File: src/rtl/conv_pkg.sv
// conv_pkg
// Shared definitions for the streaming convolution engine: the job state
// enum and the width/geometry helper functions used to derive the
// beat width, accumulator width and output side length from the
// engine parameters.
package conv_pkg;

  typedef enum logic [1:0] {
    LOAD,
    PRIME,
    STREAM
  } state_t;

  // Ceiling log2; returns 0 for n <= 1.
  function automatic int clog2_f(input int n);
    int r;
    r = 0;
    while ((1 << r) < n) r++;
    return r;
  endfunction

  // Counter width able to hold 0..n-1, never narrower than one bit.
  function automatic int width_f(input int n);
    return (n <= 1) ? 1 : clog2_f(n);
  endfunction

  function automatic int in_w_f(input int img_n, input int ker_k, input int pix_w);
    return img_n * pix_w + ker_k * ker_k * pix_w;
  endfunction

  function automatic int beats_f(input int img_n, input int num_ker);
    return (img_n > num_ker) ? img_n : num_ker;
  endfunction

  function automatic int acc_w_f(input int pix_w, input int ker_k);
    return 2 * pix_w + clog2_f(ker_k * ker_k);
  endfunction

  // Valid-mode output side length for stride s (floor division).
  function automatic int od_f(input int img_n, input int ker_k, input int s);
    return (img_n - ker_k) / s + 1;
  endfunction

endpackage

File: src/rtl/conv_window_mac.sv
// conv_window_mac
// Combinational multiply-accumulate of one KER_K x KER_K pixel window
// against one kernel, followed by saturation to OUT_W bits.
// Ports:
//   window  in   KER_K*KER_K pixels, element 0 first (MSB side)
//   kernel  in   KER_K*KER_K kernel elements, same ordering as window
//   result  out  sum of products, clamped to 2^OUT_W-1
module conv_window_mac
  import conv_pkg::*;
#(
  parameter int KER_K = 2,
  parameter int PIX_W = 3,
  parameter int OUT_W = 8
) (
  input  logic [0:KER_K*KER_K-1][PIX_W-1:0] window,
  input  logic [0:KER_K*KER_K-1][PIX_W-1:0] kernel,
  output logic [OUT_W-1:0]                  result
);

  localparam int KK    = KER_K * KER_K;
  localparam int ACC_W = acc_w_f(PIX_W, KER_K);

  logic [ACC_W-1:0] acc;

  always_comb begin
    acc = '0;
    for (int e = 0; e < KK; e++) begin
      acc = acc + ACC_W'(window[e]) * ACC_W'(kernel[e]);
    end
  end

  // Saturation logic only exists when the accumulator can exceed OUT_W.
  if (ACC_W > OUT_W) begin : g_sat
    assign result = (|acc[ACC_W-1:OUT_W]) ? '1 : acc[OUT_W-1:0];
  end else begin : g_ext
    assign result = OUT_W'(acc);
  end

endmodule

File: src/rtl/conv_stream_engine.sv
// conv_stream_engine
// Loads one image plus NUM_KER kernels over BEATS handshake beats, then
// streams a valid-mode 2-D convolution per kernel (stride 1 or 2) into
// an async FIFO, holding under fifo_full backpressure.
// Ports:
//   clk, rst_n  clock and asynchronous active-low reset
//   in_valid    one load beat per pulse (ignored while busy)
//   in_data     {image row b, kernel b}, pixel/element 0 in the MSBs
//   stride2     stride select, sampled on beat 0
//   busy        high while computing or streaming a job
//   fifo_full   FIFO write-side full
//   out_valid   result write strobe
//   out_data    result word (0 when out_valid is low)
//   done        one-cycle pulse after the last result is accepted
module conv_stream_engine
  import conv_pkg::*;
#(
  parameter int IMG_N   = 6,
  parameter int KER_K   = 2,
  parameter int NUM_KER = 6,
  parameter int PIX_W   = 3,
  parameter int OUT_W   = 8
) (
  input  logic                                    clk,
  input  logic                                    rst_n,
  input  logic                                    in_valid,
  input  logic [in_w_f(IMG_N,KER_K,PIX_W)-1:0]    in_data,
  input  logic                                    stride2,
  output logic                                    busy,
  input  logic                                    fifo_full,
  output logic                                    out_valid,
  output logic [OUT_W-1:0]                        out_data,
  output logic                                    done
);

  localparam int IN_W   = in_w_f(IMG_N, KER_K, PIX_W);
  localparam int KK     = KER_K * KER_K;
  localparam int KER_W  = KK * PIX_W;
  localparam int BEATS  = beats_f(IMG_N, NUM_KER);
  localparam int BEAT_W = width_f(BEATS);
  localparam int RC_W   = width_f(IMG_N);
  localparam int K_W    = width_f(NUM_KER);

  localparam logic [BEAT_W-1:0] LAST_BEAT = BEAT_W'(BEATS - 1);
  localparam logic [K_W-1:0]    LAST_K    = K_W'(NUM_KER - 1);
  localparam logic [RC_W-1:0]   LAST_RC1  = RC_W'(od_f(IMG_N, KER_K, 1) - 1);
  localparam logic [RC_W-1:0]   LAST_RC2  = RC_W'(od_f(IMG_N, KER_K, 2) - 1);

  state_t state, state_nxt;

  logic [BEAT_W-1:0] beat;
  logic              stride_r;
  logic [K_W-1:0]    k_cnt, k_nxt, k_sel;
  logic [RC_W-1:0]   r_cnt, r_nxt, r_sel;
  logic [RC_W-1:0]   c_cnt, c_nxt, c_sel;
  logic [RC_W-1:0]   last_rc, row_base, col_base;
  logic [OUT_W-1:0]  res_r, mac_out;
  logic              load_beat, accept, last_pos;

  logic [0:IMG_N-1][PIX_W-1:0] img_mem [IMG_N];
  logic [0:KK-1][PIX_W-1:0]    ker_mem [NUM_KER];
  logic [0:KK-1][PIX_W-1:0]    window;

  assign load_beat = (state == LOAD) && in_valid;
  assign accept    = (state == STREAM) && !fifo_full;
  assign last_rc   = stride_r ? LAST_RC2 : LAST_RC1;
  assign last_pos  = (k_cnt == LAST_K) && (r_cnt == last_rc) && (c_cnt == last_rc);

  always_ff @(posedge clk or negedge rst_n) begin
    if (!rst_n) state <= LOAD;
    else        state <= state_nxt;
  end

  always_comb begin
    state_nxt = state;
    case (state)
      LOAD:    if (load_beat && beat == LAST_BEAT) state_nxt = PRIME;
      PRIME:   state_nxt = STREAM;
      STREAM:  if (accept && last_pos) state_nxt = LOAD;
      default: state_nxt = LOAD;
    endcase
  end

  always_comb begin
    busy      = (state != LOAD);
    out_valid = (state == STREAM) && !fifo_full;
    out_data  = out_valid ? res_r : '0;
  end

  // Index successor in c-fastest, then r, then k order; wraps to (0,0,0)
  // after the final position so the counters are already cleared for PRIME.
  always_comb begin
    c_nxt = c_cnt + 1'b1;
    r_nxt = r_cnt;
    k_nxt = k_cnt;
    if (c_cnt == last_rc) begin
      c_nxt = '0;
      r_nxt = r_cnt + 1'b1;
      if (r_cnt == last_rc) begin
        r_nxt = '0;
        k_nxt = (k_cnt == LAST_K) ? '0 : k_cnt + 1'b1;
      end
    end
  end

  // The single MAC looks ahead to the next position on an accepted word so
  // res_r is refreshed on the same edge; otherwise it sees the current one.
  assign k_sel    = accept ? k_nxt : k_cnt;
  assign r_sel    = accept ? r_nxt : r_cnt;
  assign c_sel    = accept ? c_nxt : c_cnt;
  assign row_base = r_sel << stride_r;
  assign col_base = c_sel << stride_r;

  for (genvar gi = 0; gi < KER_K; gi++) begin : g_row
    for (genvar gj = 0; gj < KER_K; gj++) begin : g_col
      assign window[gi*KER_K+gj] = img_mem[row_base + RC_W'(gi)][col_base + RC_W'(gj)];
    end
  end

  conv_window_mac #(
    .KER_K (KER_K),
    .PIX_W (PIX_W),
    .OUT_W (OUT_W)
  ) u_mac (
    .window (window),
    .kernel (ker_mem[k_sel]),
    .result (mac_out)
  );

  always_ff @(posedge clk or negedge rst_n) begin
    if (!rst_n) begin
      beat     <= '0;
      stride_r <= 1'b0;
      k_cnt    <= '0;
      r_cnt    <= '0;
      c_cnt    <= '0;
      res_r    <= '0;
      done     <= 1'b0;
    end else begin
      if (load_beat) begin
        beat <= (beat == LAST_BEAT) ? '0 : beat + 1'b1;
        if (beat == '0) stride_r <= stride2;
      end
      if (state == PRIME || accept) res_r <= mac_out;
      if (accept) begin
        k_cnt <= k_nxt;
        r_cnt <= r_nxt;
        c_cnt <= c_nxt;
      end
      done <= accept && last_pos;
    end
  end

  // Operand storage survives reset; every job rewrites it from beat 0.
  always_ff @(posedge clk) begin
    if (load_beat) begin
      if (int'(beat) < IMG_N)   img_mem[RC_W'(beat)] <= in_data[IN_W-1 -: IMG_N*PIX_W];
      if (int'(beat) < NUM_KER) ker_mem[K_W'(beat)]  <= in_data[KER_W-1:0];
    end
  end

endmodule
File: config.mk
export PLATFORM = asap7
export DESIGN_NAME = conv_stream_engine
export DESIGN_NICKNAME = d
export VERILOG_FILES = /design/src/rtl/conv_pkg.sv /design/src/rtl/conv_window_mac.sv /design/src/rtl/conv_stream_engine.sv
export SDC_FILE = /design/constraint.sdc
export NUM_CORES = 1
export LEC_CHECK = 0
export BUFFER_PORTS_ARGS = -buffer_cell BUFx2_ASAP7_75t_R
export CORE_AREA = 1.2 1.2 22.4 17.3
export CORNER = WC
export CTS_CLUSTER_DIAMETER = 50
export CTS_CLUSTER_SIZE = 24
export DETAILED_ROUTE_END_ITERATION = 8
export DIE_AREA = 0 0 23.6 18.5
export PLACE_DENSITY = 0.73
export SYNTH_ARGS = -nofsm -noshare
export SYNTH_HDL_FRONTEND = slang
export SYNTH_SLANG_ARGS = --single-unit
File: constraint.sdc
# times in ps, capacitances in fF
create_clock -name clk -period 4040 [get_ports clk]
set_input_delay 202 -clock clk [delete_from_list [all_inputs] [get_ports clk]]
set_output_delay 202 -clock clk [all_outputs]
set_load 2 [all_outputs]
* After elaboration in Yosys (flattened, before gate mapping)
Memories as Yosys holds them, arrays and structs flattened. Index checks and enable logic that the tools add are counted.
Operators by class: $add $sub $neg 9, multipliers 4, order comparisons 3, equality and inequality tests 8, shift-type cells 2, mux-type cells 30, bitwise operators 2, reductions and logical operators 13
Operators with widths (count):
- 3-bit two-way mux | 19
- 3-bit binary-select mux with 3-bit select | 4
- 3-bit by 3-bit multiplier with 6-bit output | 4
- 3-bit by 1-bit adder with 3-bit output (second input constant) | 6
- 8-bit by 6-bit adder with 8-bit output | 2
- 4-bit >= comparator (second input constant) | 2
- 8-bit two-way mux | 1
- 3-bit inverter with 4-bit output | 2
- 6-bit by 6-bit adder with 7-bit output | 1
- 3-bit equality test | 2
- 3-bit equality test (second input constant) | 2
- 1-bit logical AND | 6
- 2-bit case mux with 3 select lines | 1
- 3-bit by 1-bit << shifter with 3-bit output | 2
- 2-bit two-way mux | 2
- 2-bit by 1-bit != test with 1-bit output (second input constant) | 2
- 2-bit AND reduction | 2
- 3-bit logical NOT | 1
- 3-bit less-than comparator (second input constant) | 1
- 1-bit two-way mux | 3
- 2-bit by 1-bit equality test with 1-bit output (second input constant) | 1
- 2-bit equality test (second input constant) | 1
- 2-bit logical NOT | 1
- 2-bit nonzero test | 1
- 2 further kinds | 2
Storage, ports and cells: bits in registers 24, RAM bits 180, bits of input ports 35, output and inout port bits 11, word-level logic and storage cells 81, memories 2
Memories:
- img_mem | depth 6, bits a word 18, read ports 2, clocked after memory_dff 0, wr ports 1, line conv_stream_engine.sv:60 | logic [0:IMG_N-1][PIX_W-1:0] img_mem [IMG_N];
- ker_mem | depth 6, bits a word 12, read ports 1, clocked after memory_dff 0, wr ports 1, line conv_stream_engine.sv:61 | logic [0:KK-1][PIX_W-1:0] ker_mem [NUM_KER];

* Longest topological paths before layout
Gate-level depths: netlist of the first run.
depth after elaboration 14, gate-level depth with buffers 34, mapped depth without buffers 32

* Hierarchy
Synthesis of the first run repeated with hierarchy kept, for this count alone.
Unflattened totals: cell total of the unflattened synthesis 1506, area total of the unflattened synthesis 188.694 µm²
Modules (own cells, without submodules):
- conv_stream_engine | instances 1, cells each 1357, area each 172.613 µm², seq. area each 61.586 µm²
- conv_window_mac | instances 1, cells each 149, area each 16.082 µm², seq. area each 0.000 µm²

* Worst setup path before layout of the first run
No wires, ideal clock.
path type input to register, start in fifo_full, end reg res_r[6], setup time 37.5 ps, arrival time 1632.9 ps, data required time 4002.5 ps, slack 2369.6 ps, cell stages on the path 30, buffers on the path 3, path through OR4x1 > AOI21x1 > XNOR2x2 > OR3x1 > BUFx6f > BUFx2 > BUFx2 > AND2x2 > OR3x1 > OA21x2 > NAND2x1 > OA211x2 > AO21x1 > AOI22x1 > NOR2x1 > FAx1 > INVx1 > FAx1 > XNOR2x2 > AND4x1 > FAx1 > INVx1 > FAx1 > INVx1 > FAx1 > FAx1 > FAx1 > INVx1 > FAx1 > AOI21x1
On the way: cells in the longest elaborated chain, start to end 13, elaborated cells between the ends (all ways) 33, classes of those cells 5 x add/sub; 4 x mul; 2 x shift; 15 x mux; 2 x bitwise; 3 x reduce/logical; 2 x memory
Ends and longest elaborated chain:
- start: declaration | line conv_stream_engine.sv:30 | input logic fifo_full,
- 1-bit logical NOT * | line conv_stream_engine.sv:65 | assign accept = (state == STREAM) && !fifo_full;
- 1-bit logical AND * | line conv_stream_engine.sv:65
- 3-bit two-way mux | line conv_stream_engine.sv:110 | assign c_sel = accept ? c_nxt : c_cnt;
- 3-bit by 1-bit << shifter with 3-bit output | line conv_stream_engine.sv:112 | assign col_base = c_sel << stride_r;
- 3-bit by 1-bit adder with 3-bit output | line conv_stream_engine.sv:116 | assign window[gi*KER_K+gj] = img_mem[row_base + RC_W'(gi)][col_base + RC_W'(gj)];
- 3-bit inverter with 4-bit output (not written as such) | line conv_stream_engine.sv:116
- 3-bit binary-select mux with 3-bit select | line conv_stream_engine.sv:116
- 3-bit two-way mux (not written as such) (2 in series) | line conv_stream_engine.sv:116
- 3-bit by 3-bit multiplier with 6-bit output | line conv_window_mac.sv:28 | acc = acc + ACC_W'(window[e]) * ACC_W'(kernel[e]);
- 6-bit by 6-bit adder with 7-bit output | line conv_window_mac.sv:28
- 8-bit by 6-bit adder with 8-bit output (2 in series) | line conv_window_mac.sv:28
- end signal: assignment | line conv_stream_engine.sv:144 | if (state == PRIME || accept) res_r <= mac_out;
- end: declaration | line conv_stream_engine.sv:57 | logic [OUT_W-1:0] res_r, mac_out;
Mark *: on every way between the ends. The rest lies on a longest branch, timed or not. The select of a mux whose other input is x is not followed. A chain may end at the register's enable or synchronous reset.

* Worst setup path after layout of the first run
start reg stride_r, end reg res_r[6]
On the way: cells in the longest elaborated chain, start to end 14, elaborated cells between the ends (all ways) 38, classes of those cells 5 x add/sub; 4 x mul; 2 x eq/ne; 2 x shift; 21 x mux; 2 x bitwise; 2 x memory
Ends and longest elaborated chain:
- start: declaration | line conv_stream_engine.sv:52 | logic stride_r;
- start signal: assignment | line conv_stream_engine.sv:142 | if (beat == '0) stride_r <= stride2;
- 3-bit two-way mux | line conv_stream_engine.sv:66 | assign last_rc = stride_r ? LAST_RC2 : LAST_RC1;
- 3-bit equality test, on equally long branches | line conv_stream_engine.sv:99, conv_stream_engine.sv:96
- 3-bit two-way mux, on equally long branches | line conv_stream_engine.sv:99, conv_stream_engine.sv:96
- 3-bit two-way mux, on equally long branches | line conv_stream_engine.sv:96, conv_stream_engine.sv:110
- 3-bit two-way mux / 3-bit by 1-bit << shifter with 3-bit output (equally long branches) | line conv_stream_engine.sv:109, conv_stream_engine.sv:112
- 3-bit by 1-bit << shifter with 3-bit output / 3-bit by 1-bit adder with 3-bit output (equally long branches) | line conv_stream_engine.sv:111, conv_stream_engine.sv:116
- memory 6 x 18 bit, or another cell as far along
- 3-bit binary-select mux with 3-bit select / memory 6 x 18 bit (equally long branches)
- 3-bit two-way mux (not written as such) / 3-bit binary-select mux with 3-bit select (equally long branches) | line conv_stream_engine.sv:116
- 3-bit two-way mux (not written as such) | line conv_stream_engine.sv:116
- 3-bit by 3-bit multiplier with 6-bit output / 3-bit two-way mux (equally long branches) | line conv_window_mac.sv:28, conv_stream_engine.sv:116
- 6-bit by 6-bit adder with 7-bit output / 3-bit by 3-bit multiplier with 6-bit output (equally long branches) | line conv_window_mac.sv:28
- 8-bit by 6-bit adder with 8-bit output | line conv_window_mac.sv:28
- 8-bit by 6-bit adder with 8-bit output * | line conv_window_mac.sv:28
Marks and branches as above.

==> results of run 1 <==
-- state kept, by name, indices dropped and copies added (netlist names), 2 cells and up --
signal / flops
ker_mem: 72
k_cnt: 3
state: 2
c_cnt: 3
r_cnt: 3
img_mem: 108
beat: 3
res_r: 8
-- cell type report --
cell class / count / area, um2
fillers: 1748 / 151
multi-input cells: 1073 / 109
flip-flops and latches: 204 / 61.6
repair buffers: 67 / 5.04
well taps: 118 / 3.44
inverters: 68 / 3.11
clock buffers: 16 / 2.54
tie cells: 24 / 1.05
clock inverters: 1 / 0.350
-- logic make-up after synthesis --
family	count (synthesis)	share of synthesized area
buffers and inverters	177	0.0648
other	1	0.000240
DFF	204	0.338
adders and majority gates	25	0.0268
AOI/OAI and AO/OA	506	0.291
xor gates and xnor gates	32	0.0285
and+or+nand+nor	510	0.251
-- stage by stage --
step,hold WS [ps],area (um2),setup WS (ps)
finish,86.6,186,2141
CTS,86.1,186,2155
global route,80.4,186,2078
detailed placement,88.9,183,2107
floorplan,84.3,183,2370
global placement,88.5,183,2128
-- metal layers --
metal | up-vias | wire, um | GRT usage
M1 | 4987 | - | -
M2 | 7385 | 1700 | 0.292
M3 | 1068 | 1730 | 0.187
M4 | 92 | 544 | 0.0338
M5 | 6 | 102 | 0.0194
M6 | 0 | 1 | 0
M7 | - | 0 | 0
-- placed cells by master, fill, tap and decap left out, types with 15 or more instances in the layout --
cell / Yosys / final
TIEHIx1: 1 / 24
OR2x2: 19 / 19
FAx1: 22 / 22
XNOR2x2: 21 / 21
OA21x2: 38 / 38
AND3x1: 87 / 87
AO21x1: 309 / 308
NOR2x1: 214 / 214
AOI21x1: 21 / 21
OAI21x1: 17 / 17
OA211x2: 35 / 35
INVx1: 61 / 61
DFFASRHQNx1: 24 / 24
NAND2x1: 43 / 43
AND2x2: 68 / 68
OA222x2: 15 / 15
DFFHQNx1: 180 / 180
OR3x1: 41 / 41
BUFx2: 88 / 65
-- worst max-delay path by stage --
| stage | slack (ps) | cells after the start | to | startpoint |
|---|---|---|---|---|
| 3_3_place_gp | 2128 | 28 | res_r[6]$_DFFE_PN0P_ | fifo_full |
| 3_5_place_dp | 2107 | 28 | res_r[6]$_DFFE_PN0P_ | fifo_full |
| 6_report | 2141 | 28 | res_r[6]$_DFFE_PN0P_ | stride_r$_DFFE_PN0P_ |
| 4_1_cts | 2155 | 28 | res_r[6]$_DFFE_PN0P_ | stride_r$_DFFE_PN0P_ |
| 2_1_floorplan | 2370 | 30 | res_r[6]$_DFFE_PN0P_ | fifo_full |
| 5_1_grt | 2078 | 28 | res_r[6]$_DFFE_PN0P_ | stride_r$_DFFE_PN0P_ |
==> results summary, run 1 <==
A synthesized cell averages between 0.1 and 0.15 um2. The total routing usage reported by global routing is 0.108. The actual transition at the worst max-transition pin came out at roughly 270 ps.

The vertical extent of the die is approximately 19 um. The data arrival time of the worst path is between 2000 and 2500 ps. The final net count came out at ~1.5k.

The TritonCTS buffer count came out at 12. The top cell type's share of synthesized area came out at 0.288. The critical path's largest stage delay came out at 155 ps. The internal reg-to-reg setup slack is between 2000 and 2500 ps.

The area of the mapped netlist came out at 182 um2. The warning count from the yosys run is 1. The critical register-to-register path endpoint is res_r[6]$_DFFE_PN0P_. The weighted congestion reported at the end of routability-driven placement is 0.622.

Setup repair after global routing left no endpoint under its margin. The overall overflow remaining after global route is 0. The number of buffer and inverter stages on the critical path came out at 6. In this run the critical register-to-register path is launched from stride_r$_DFFE_PN0P_.

The post-cts hold buffer count came out at 0. The starting density of the core came out at 0.541. The flip-flop and latch count after synthesis came out at approximately 200. The post-route clock period utilization came out at 0.470. The clock tree from TritonCTS is built. The first-pass GRT wire length is 6220 um. The tree is rooted in a BUFx4.

In the routed layout, each cell is associated on average with a via count of between 8 and 9. Of the cells placed in the final design, the portion with a size suffix greater than 1 is 0.231. The maximum clock skew at final layout is about 11 ps. The number of setup violations in the final report is 0. The number of instances in the synthesized netlist came out at 1455.

The worst slew slack as a fraction of its limit came out at 0.153. The unique cell type count in the Yosys netlist is about 50. The count of buffers added on input and output ports is 45. Before antenna repair, the detailed router went through 4 iterations. Dividing the detail-routed wire length by the instance count gives 2.60 um.

After routing, the total negative slack on setup checks comes to 0 ps. Summing over every cut layer, the via total after detailed routing is approximately 14k. The largest individual stage delay along the critical path comes from the cell FAx1.

The number of standard cells in the layout, taps in and fillers out came out at 1571. For this run, the top clock speed supported by timing is between 500 and 600 MHz. The number of design-rule violations left by the first detailed-router iteration is around 450. Ranked by total cell area, the synthesized netlist is headed by DFFHQNx1 29%, AO21x1 15%, NOR2x1 10%. Max-cap violations in this run came to 0.

The required time of the critical path is just over 4000 ps. The floorplan step defined a core boundary enclosing 336 um2. The post-CTS setup-driven buffer insertion count came out at 0. The post-detailed-route DRC marker count is 0. The synthesis-to-finish area growth came out at 2.03%. The floorplan step defined a die boundary enclosing around 440 um2. In this design, the largest share of critical-path delay is due to adder cells. The share of synthesized flip-flops with an asynchronous set or reset is 0.118. The maximum level of the CTS H-tree is 1. Entering global routing, the biggest net connects 62 pins. The number of sinks handled by clock tree synthesis is 204.

STA classifies the critical path endpoint as a flop. The via count of the first global-routing pass is around 11k. The max-slew violation count is 0. The class of the most critical hold timing path is in -> async. The most used standard cell by instance count after synthesis is AO21x1.

Once layout is complete, the utilization of the core stands at 0.552. After clock tree synthesis, the repair step resized 0 gates. The total I/O pin count came out at 46.

The fraction of the yosys area taken by sequential cells is 0.338. The clock latency on the worst-skew pair is around 140 ps. The final antenna-violating net count is 0. The horizontal extent of the die is approximately 24 um. The run finished with clean final reports.

The critical path is of the reg -> reg type. Once placement completed, the tool counted placed cells totaling 1554. STA classifies the critical path startpoint as a flop.

In this run the worst path has a maximum fanout of 27. By instance count, the cell type seen most on the critical path is FAx1. The placed wire-length estimate after detailed placement came out at ~2800 um. The cell taking the most area after synthesis is DFFHQNx1. The most used flip-flop cell after synthesis is DFFHQNx1. Clock-pin slew was measured on the worst setup and hold paths at 42 ps.

The count of endpoints failing hold in the final timing report came out at 0. The number of core rows came out at 59. The maximum clock insertion buffer count came out at 3.

The minimum period implied by the final worst setup slack came out at between 1500 and 2000 ps. The commonest cells after synthesis are 309 x AO21x1, 214 x NOR2x1, 180 x DFFHQNx1. Counting cells, the worst reg-to-reg path comes to 28. The count of antenna diodes in the layout is 0. After detailed routing, the total wire length is ~4000 um.
Power of run 1 is not shown: default switching activity piles up to over one toggle a cycle in this logic, so the estimate is an artifact.
==> run 2: changes to the inputs <==
Clock period 4040 ps to 1940 ps, I/O delays scaled along.
==> run 2 against run 1 <==
  * Fmax increased by 3.3%
  * Register-to-register slack lost 2000 ps
  * Die area unchanged
  * Global-route usage rose by 0.17 points
  * Highest routed layer unchanged
  * Sequential share of layout area down 0.38 points
==> results summary, run 2 (synthesized netlist as in run 1, its figures left out) <==
In this run the most critical hold path is launched from in_data[27]. The final wirelength is 4100 um (was 4090 um). The required time of the critical path came to 2048 ps (was 4149 ps). The maximum achievable frequency came out at 544 MHz (was 527 MHz). The internal reg-to-reg setup slack came out at 101 ps (was 2141 ps). The multi-input combinational cell area came out at 109 um2 (unchanged). The endpoint class of the critical path is a flop (unchanged). The post-detailed-route DRC marker count came out at 0 (unchanged). The finished layout cell area was 188 um2 (was 186 um2). The maximum clock skew at final layout came out at 13.6 ps (was 11.1 ps). The maximum level of the CTS H-tree is 1 (unchanged). The class of the most critical hold timing path is in -> reg (was in -> async). The worst slew slack as a fraction of its limit is 0.0916 (was 0.153). The critical path's largest stage delay is 168 ps (was 155 ps).

The final critical-path setup slack is 101 ps (was 2141 ps). The average wire length per cell after detail routing came out at 2.57 um (was 2.60 um). The buffer cell driving the clock tree root is BUFx4 (unchanged). The fraction of the core area covered by cells at the end of the flow is 0.559 (was 0.552). The core outline area came out at 336 um2 (unchanged). The vertical extent of the die was 18.5 um (unchanged). The area of the die came out at 437 um2 (unchanged).

The count of TritonRoute iterations in the first routing pass came out at 4 (unchanged). The max-slew violation count is 0 (unchanged). The cell type of the slowest stage on the worst timing path is FAx1 (unchanged). Unrepaired setup endpoints after global routing: false (unchanged). The placed wire-length estimate after detailed placement came to 2810 um (about the same). The total routing usage reported by global routing is 0.110 (was 0.108). The pre-CTS setup slack was 123 ps (was 2107 ps). The max capacitance violation total came out at 0 (unchanged).

The minimum period implied by the final worst setup slack came to 1839 ps (was 1899 ps). The reg-to-reg critical path startpoint is stride_r$_DFFE_PN0P_ (unchanged). The clock tree from TritonCTS is built (unchanged). The number of sinks handled by clock tree synthesis came out at 204 (unchanged). The per-cell via count in the routed design came to 8.42 (was 8.62).

The classification of the worst setup path is reg -> reg (unchanged). The clock latency on the worst-skew pair came out at 137 ps (about the same). The flip-flop count of the largest register after layout is 108 (unchanged). The most common library cell in the layout ignoring fill and taps is AO21x1 (unchanged). The pin count of the biggest net entering global routing is 63 (was 62).

The number of vias in the routed layout is 13.5k (about the same). The number of instances resized during post-cts repair came to 0 (unchanged). The launching element type of the critical path is a flop (unchanged).

The total I/O pin count came out at 46 (unchanged). The critical register-to-register path endpoint is res_r[6]$_DFFE_PN0P_ (unchanged). The starting density of the core came out at 0.541 (unchanged). The data arrival time of the worst path came to 1946 ps (was 2008 ps).

Counting instances, the worst hold path has a depth of 2. The clock edge transition at the registers on the reported setup and hold paths came out at 40 ps (was 42 ps). The horizontal extent of the die is 23.6 um (unchanged). The weighted congestion reported at the end of routability-driven placement is 0.609 (was 0.622). The via count of the first global-routing pass is 11.4k (was 11.5k). The post-route clock period utilization is 0.948 (was 0.470).

The number of setup violations in the final report is 0 (unchanged). The count of antenna diodes in the layout is 0 (unchanged). The actual transition at the worst max-transition pin came out at 291 ps (was 271 ps).

The standard cell area after detailed placement came out at 183 um2 (about the same). The synthesis-to-finish area growth came out at 3.22% (was 2.03%). The first-pass GRT wire length came to 6260 um (was 6220 um). The maximum fanout along the worst path is 56 (was 27).

The final sum of negative setup slack is 0 ps (unchanged). The worst hold path terminates at img_mem[5][15]$_DFFE_PP_. The most common cell type on the critical path was FAx1 (unchanged). The number of design-rule violations left by the first detailed-router iteration is 394 (was 446). Outcome: completed (unchanged). The number of fillers in the final layout is 1818 (was 1748). The overall overflow remaining after global route is 0 (unchanged). Commonest non-fill, non-tap cells in the layout: 308 x AO21x1, 214 x NOR2x1, 180 x DFFHQNx1 (unchanged). The number of core rows is 59 (unchanged). The final net count is 1536 (was 1507). The final antenna-violating net count is 0 (unchanged). The TritonCTS buffer count is 12 (unchanged).

The area of all sequential standard cells is 61.6 um2 (unchanged). The fraction of layout instances using a drive strength above 1 is 0.246 (was 0.231). The number of cell instances on the worst register-to-register path came to 29 (was 28). Regs by FF count: img_mem (108), ker_mem (72), res_r (8) (unchanged).

The number of buffer cells added on primary ports was 45 (unchanged). The count of endpoints failing hold in the final timing report is 0 (unchanged). The maximum clock insertion buffer count is 3 (unchanged). The register containing the most flip-flops in the final layout is img_mem (unchanged).
## run 2: cell types whose count changed in the layout (fill, tap and decap cells not counted)
| cell | change |
|---|---|
| BUFx2 | +24 |
| BUFx3 | +2 |
| BUFx5 | +2 |
## run 2: final cells by class
cell class	instances	area share
Clock inverter	1	0.00186
Timing Repair Buffer	96	0.0387
Multi-Input combinational cell	1073	0.578
Tap cell	118	0.0183
Clock buffer	15	0.0131
Sequential cell	204	0.328
Tie cell	24	0.00559
Inverter	68	0.0165
## run 2: routing by layer
layer / wire, um / GRT usage / up-vias
M5: 75 / 0.0137 / 2
M6: 1 / 0 / 0
M4: 540 / 0.0258 / 76
M7: 0 / 0 / -
M3: 1710 / 0.189 / 1020
M1: - / - / 5045
M2: 1770 / 0.311 / 7315
## run 2: how the worst max path moves through the flow
stage                              start                    to  depth (start not counted)
CTS                 stride_r$_DFFE_PN0P_  res_r[6]$_DFFE_PN0P_                         29
detailed placement  stride_r$_DFFE_PN0P_  res_r[6]$_DFFE_PN0P_                         29
finish              stride_r$_DFFE_PN0P_  res_r[6]$_DFFE_PN0P_                         29
floorplan             c_cnt[0]$_DFF_PN0_  res_r[6]$_DFFE_PN0P_                         31
global route        stride_r$_DFFE_PN0P_  res_r[6]$_DFFE_PN0P_                         29
global placement    stride_r$_DFFE_PN0P_  res_r[6]$_DFFE_PN0P_                         29
## run 2: per-stage QoR
stage / cells / hold slack, ps
2_1_floorplan: 1478 / 68.8
6_report: 1599 / 6.23
5_1_grt: 1599 / 0.343
4_1_cts: 1595 / 1.66
3_3_place_gp: 1553 / 87.3
3_5_place_dp: 1553 / 88.2
## run 2: repair_timing
action	4_1_cts	5_1_grt
endpoints found under the hold margin	154	12
hold buffers	26	4
setup buffers	0	0
## run 2: critical path: cells and delay by family, from the launching register on
| kind | cells | cell delay [ps] |
|---|---|---|
| AND/OR/NAND/NOR | 7 | 306 |
| XOR/XNOR | 2 | 159 |
| adder cells (fa/ha/maj) | 8 | 631 |
| AO/OA/AOI/OAI | 6 | 289 |
| buffers and inverters | 6 | 250 |
| flip-flops | 1 | 143 |
Power of run 2 is left out for the same reason.
==> run 3: changes to the inputs <==
Settings changed: CORE_AREA 1.2 1.2 22.4 17.3 to 1.2 1.2 22.7 17.6, DIE_AREA 0 0 23.6 18.5 to 0 0 23.9 18.8, PLACE_DENSITY 0.73 to 0.74, SYNTH_HIERARCHICAL set to 1, SYNTH_MINIMUM_KEEP_SIZE set to 0.
Clock period 1940 ps to 1953 ps, I/O delays scaled along.
==> run 3 against run 2 <==
  * Sequential cell count is the same
  * Critical path depth shrank 4
  * Fmax grew 8.3%
  * Routed wire length grew 7.2%
  * Area after synthesis grew 3.6%
  * Via count grew 4.8%
  * Clock skew shrank 2.6 ps
  * Critical path type unchanged
==> results summary, run 3 <==
The total routing usage reported by global routing came out at 0.116 (was 0.110). The number of fillers in the final layout is 1845 (was 1818). The number of cell instances on the worst register-to-register path came out at 25 (was 29).

The family of cells with the greatest summed delay on the critical path was simple AND/OR/NAND/NOR gates (was adder cells). The pin count of the biggest net entering global routing is 53 (was 63). Commonest non-fill, non-tap cells in the layout: 253 x AO21x1, 180 x DFFHQNx1, 175 x NOR2x1 (was 308 x AO21x1, 214 x NOR2x1, 180 x DFFHQNx1). The internal reg-to-reg setup slack came to 256 ps (was 101 ps). The final sum of negative setup slack is 0 ps (unchanged). The clock tree from TritonCTS is built (unchanged). The maximum achievable frequency is 589 MHz (was 544 MHz). The share of synthesized flip-flops with an asynchronous set or reset is 0.118 (unchanged). The reg-to-reg critical path startpoint is stride_r$_DFFE_PN0P_ (unchanged).

The fraction of the core area covered by cells at the end of the flow came to 0.557 (was 0.559). The number of design-rule violations left by the first detailed-router iteration is 553 (was 394). The via count of the first global-routing pass is 12.2k (was 11.4k). The post-CTS setup-driven buffer insertion count came out at 0 (unchanged).

The warning count from the yosys run came to 33 (was 1). Synth top cells by count: 253 x AO21x1, 180 x DFFHQNx1, 175 x NOR2x1 (was 309 x AO21x1, 214 x NOR2x1, 180 x DFFHQNx1). The critical register-to-register path endpoint is res_r[7]$_DFFE_PN0P_ (was res_r[6]$_DFFE_PN0P_). The number of vias in the routed layout was 14.1k (was 13.5k). The most common library cell in the layout ignoring fill and taps is AO21x1 (unchanged). The final antenna-violating net count is 0 (unchanged). The buffer cell driving the clock tree root is BUFx8 (was BUFx4).

The synthesis-to-finish area growth is 2.60% (was 3.22%). The post-detailed-route DRC marker count came to 0 (unchanged). Unrepaired setup endpoints after global routing: false (unchanged). The flip-flop and latch count after synthesis came out at 204 (unchanged).

The number of setup violations in the final report is 0 (unchanged). The maximum clock skew at final layout is 11.0 ps (was 13.6 ps). The number of core rows is 60 (was 59). The unique cell type count in the Yosys netlist was 44 (was 49).

The mean area per synthesized cell was 0.125 um2 (about the same). The core outline area was 347 um2 (was 336 um2). Regs by FF count: img_mem (108), ker_mem (72), res_r (8) (unchanged).

The area of the die is 449 um2 (was 437 um2). The post-route clock period utilization came out at 0.869 (was 0.948). The data arrival time of the worst path came out at 1807 ps (was 1946 ps). The most common cell type on the critical path is FAx1 (unchanged).

The weighted congestion reported at the end of routability-driven placement is 0.664 (was 0.609). The logic depth of the worst path, buffers included came out at 25 (was 29). The number of sinks handled by clock tree synthesis came out at 204 (unchanged). The total I/O pin count is 46 (unchanged). The area of the mapped netlist came out at 189 um2 (was 182 um2).

The final wirelength is 4400 um (was 4100 um). The total M3 wirelength after detailed routing is 1820 um (was 1710 um). The fraction of the yosys area taken by sequential cells came out at 0.326 (was 0.338). The critical path's largest stage delay is 151 ps (was 168 ps). The starting density of the core came out at 0.543 (was 0.541). The average wire length per cell after detail routing is 2.72 um (was 2.57 um).

The number of instances resized during post-cts repair came out at 0 (unchanged). The maximum level of the CTS H-tree is 1 (unchanged). The max capacitance violation total was 0 (unchanged). The TritonCTS buffer count is 12 (unchanged). The flip-flop count of the largest register after layout came out at 108 (unchanged). The first-pass GRT wire length came out at 6700 um (was 6260 um). The clock latency on the worst-skew pair came out at 115 ps (was 137 ps).

The class of the most critical hold timing path was in -> async (was in -> reg). The count of antenna diodes in the layout came to 0 (unchanged). The total routed wire length on the M2 layer came out at 1750 um (was 1770 um).

The most used standard cell by instance count after synthesis is AO21x1 (unchanged). Outcome: completed (unchanged). The maximum fanout along the worst path is 25 (was 56). The worst slew slack as a fraction of its limit is 0.127 (was 0.0916). The total M4 wirelength after detailed routing came out at 730 um (was 540 um). The required time of the critical path is 2063 ps (was 2048 ps). Synth top area cells: DFFHQNx1 28%, AO21x1 12%, NOR2x1 8.1% (was DFFHQNx1 29%, AO21x1 15%, NOR2x1 10%). The vertical extent of the die came out at 18.8 um (was 18.5 um). The cell type of the slowest stage on the worst timing path is OA211x2 (was FAx1).

The number of buffer and inverter stages on the critical path came out at 5 (was 6). The maximum clock insertion buffer count came out at 3 (unchanged). The minimum period implied by the final worst setup slack is 1697 ps (was 1839 ps). The count of TritonRoute iterations in the first routing pass is 4 (unchanged). The number of buffer cells added on primary ports was 45 (unchanged). The classification of the worst setup path was reg -> reg (unchanged). The number of instances in the synthesized netlist is 1506 (was 1455). The top cell type's share of synthesized area is 0.278 (was 0.288).

The count of endpoints failing hold in the final timing report came out at 0 (unchanged). The final net count came to 1548 (was 1536). The endpoint class of the critical path was a flop (unchanged). The cell taking the most area after synthesis is DFFHQNx1 (unchanged). The fraction of layout instances using a drive strength above 1 is 0.278 (was 0.246). The register containing the most flip-flops in the final layout is img_mem (unchanged). The per-cell via count in the routed design is 8.73 (was 8.42). The launching element type of the critical path is a flop (unchanged). The overall overflow remaining after global route came out at 0 (unchanged).

The clock edge transition at the registers on the reported setup and hold paths came to 27 ps (was 40 ps). The placed wire-length estimate after detailed placement came out at 3070 um (was 2810 um). The horizontal extent of the die is 23.9 um (was 23.6 um).

The max-slew violation count is 0 (unchanged). The actual transition at the worst max-transition pin was 280 ps (was 291 ps). The post-cts hold buffer count is 0 (was 26). The most common flop cell mapped by yosys is DFFHQNx1 (unchanged).
[run 3: changes by cell type after synthesis, moves of 39 or more]
cell     previous run  this run
NOR2x1            214       175
OA211x2            35        91
AND2x2             68       118
AO21x1            309       253
AND3x1             87        17
INVx1              61       110
[run 3: logic make-up (layout without fill, tap and decap cells)]
group,count (synthesis),after routing,synth area share
simple gates,463,463,0.219
flops,204,204,0.326
buf+inv,229,195,0.0728
compound gates,555,555,0.331
fa+ha+maj,25,25,0.0255
xor+xnor,29,29,0.0249
other cells,1,24,0.000232
[run 3: how the worst max path moves through the flow]
stage	from	to	slack, ps
2_1_floorplan	state[1]$_DFFE_PN0P_	res_r[7]$_DFFE_PN0P_	543
3_3_place_gp	stride_r$_DFFE_PN0P_	res_r[7]$_DFFE_PN0P_	307
3_5_place_dp	stride_r$_DFFE_PN0P_	res_r[7]$_DFFE_PN0P_	275
4_1_cts	stride_r$_DFFE_PN0P_	res_r[7]$_DFFE_PN0P_	273
5_1_grt	r_cnt[0]$_DFF_PN0_	res_r[7]$_DFFE_PN0P_	194
6_report	stride_r$_DFFE_PN0P_	res_r[7]$_DFFE_PN0P_	256
[run 3: per-stage QoR]
step           cells  setup WS, ps  instance area, um2  hold WS [ps]
2_1_floorplan   1529           543                 190          69.4
3_3_place_gp    1598           307                 189          96.4
3_5_place_dp    1598           275                 189          96.8
4_1_cts         1615           273                 194          12.1
5_1_grt         1615           194                 194          10.6
6_report        1615           256                 194          11.6
[run 3: layer usage]
| layer | global-route usage | share of wire | vias to the layer above |
|---|---|---|---|
| M6 | 0.00137 | 0.0027 | 0 |
| M2 | 0.306 | 0.40 | 7564 |
| M4 | 0.0502 | 0.17 | 110 |
| M3 | 0.200 | 0.41 | 1260 |
| M7 | 0 | 0 | - |
| M1 | - | - | 5151 |
| M5 | 0.0137 | 0.020 | 15 |
[run 3: area by class of cell]
class	count	area [um2]	share of cell area
multi-input cells	1072	113	0.585
flip-flops and latches	204	61.6	0.318
repair buffers	67	4.97	0.0257
inverters	111	4.87	0.0252
clock buffers	16	3.95	0.0204
well taps	120	3.50	0.0181
tie cells	24	1.05	0.00542
clock inverters	1	0.350	0.00181
Power of run 3 is left out for the same reason.
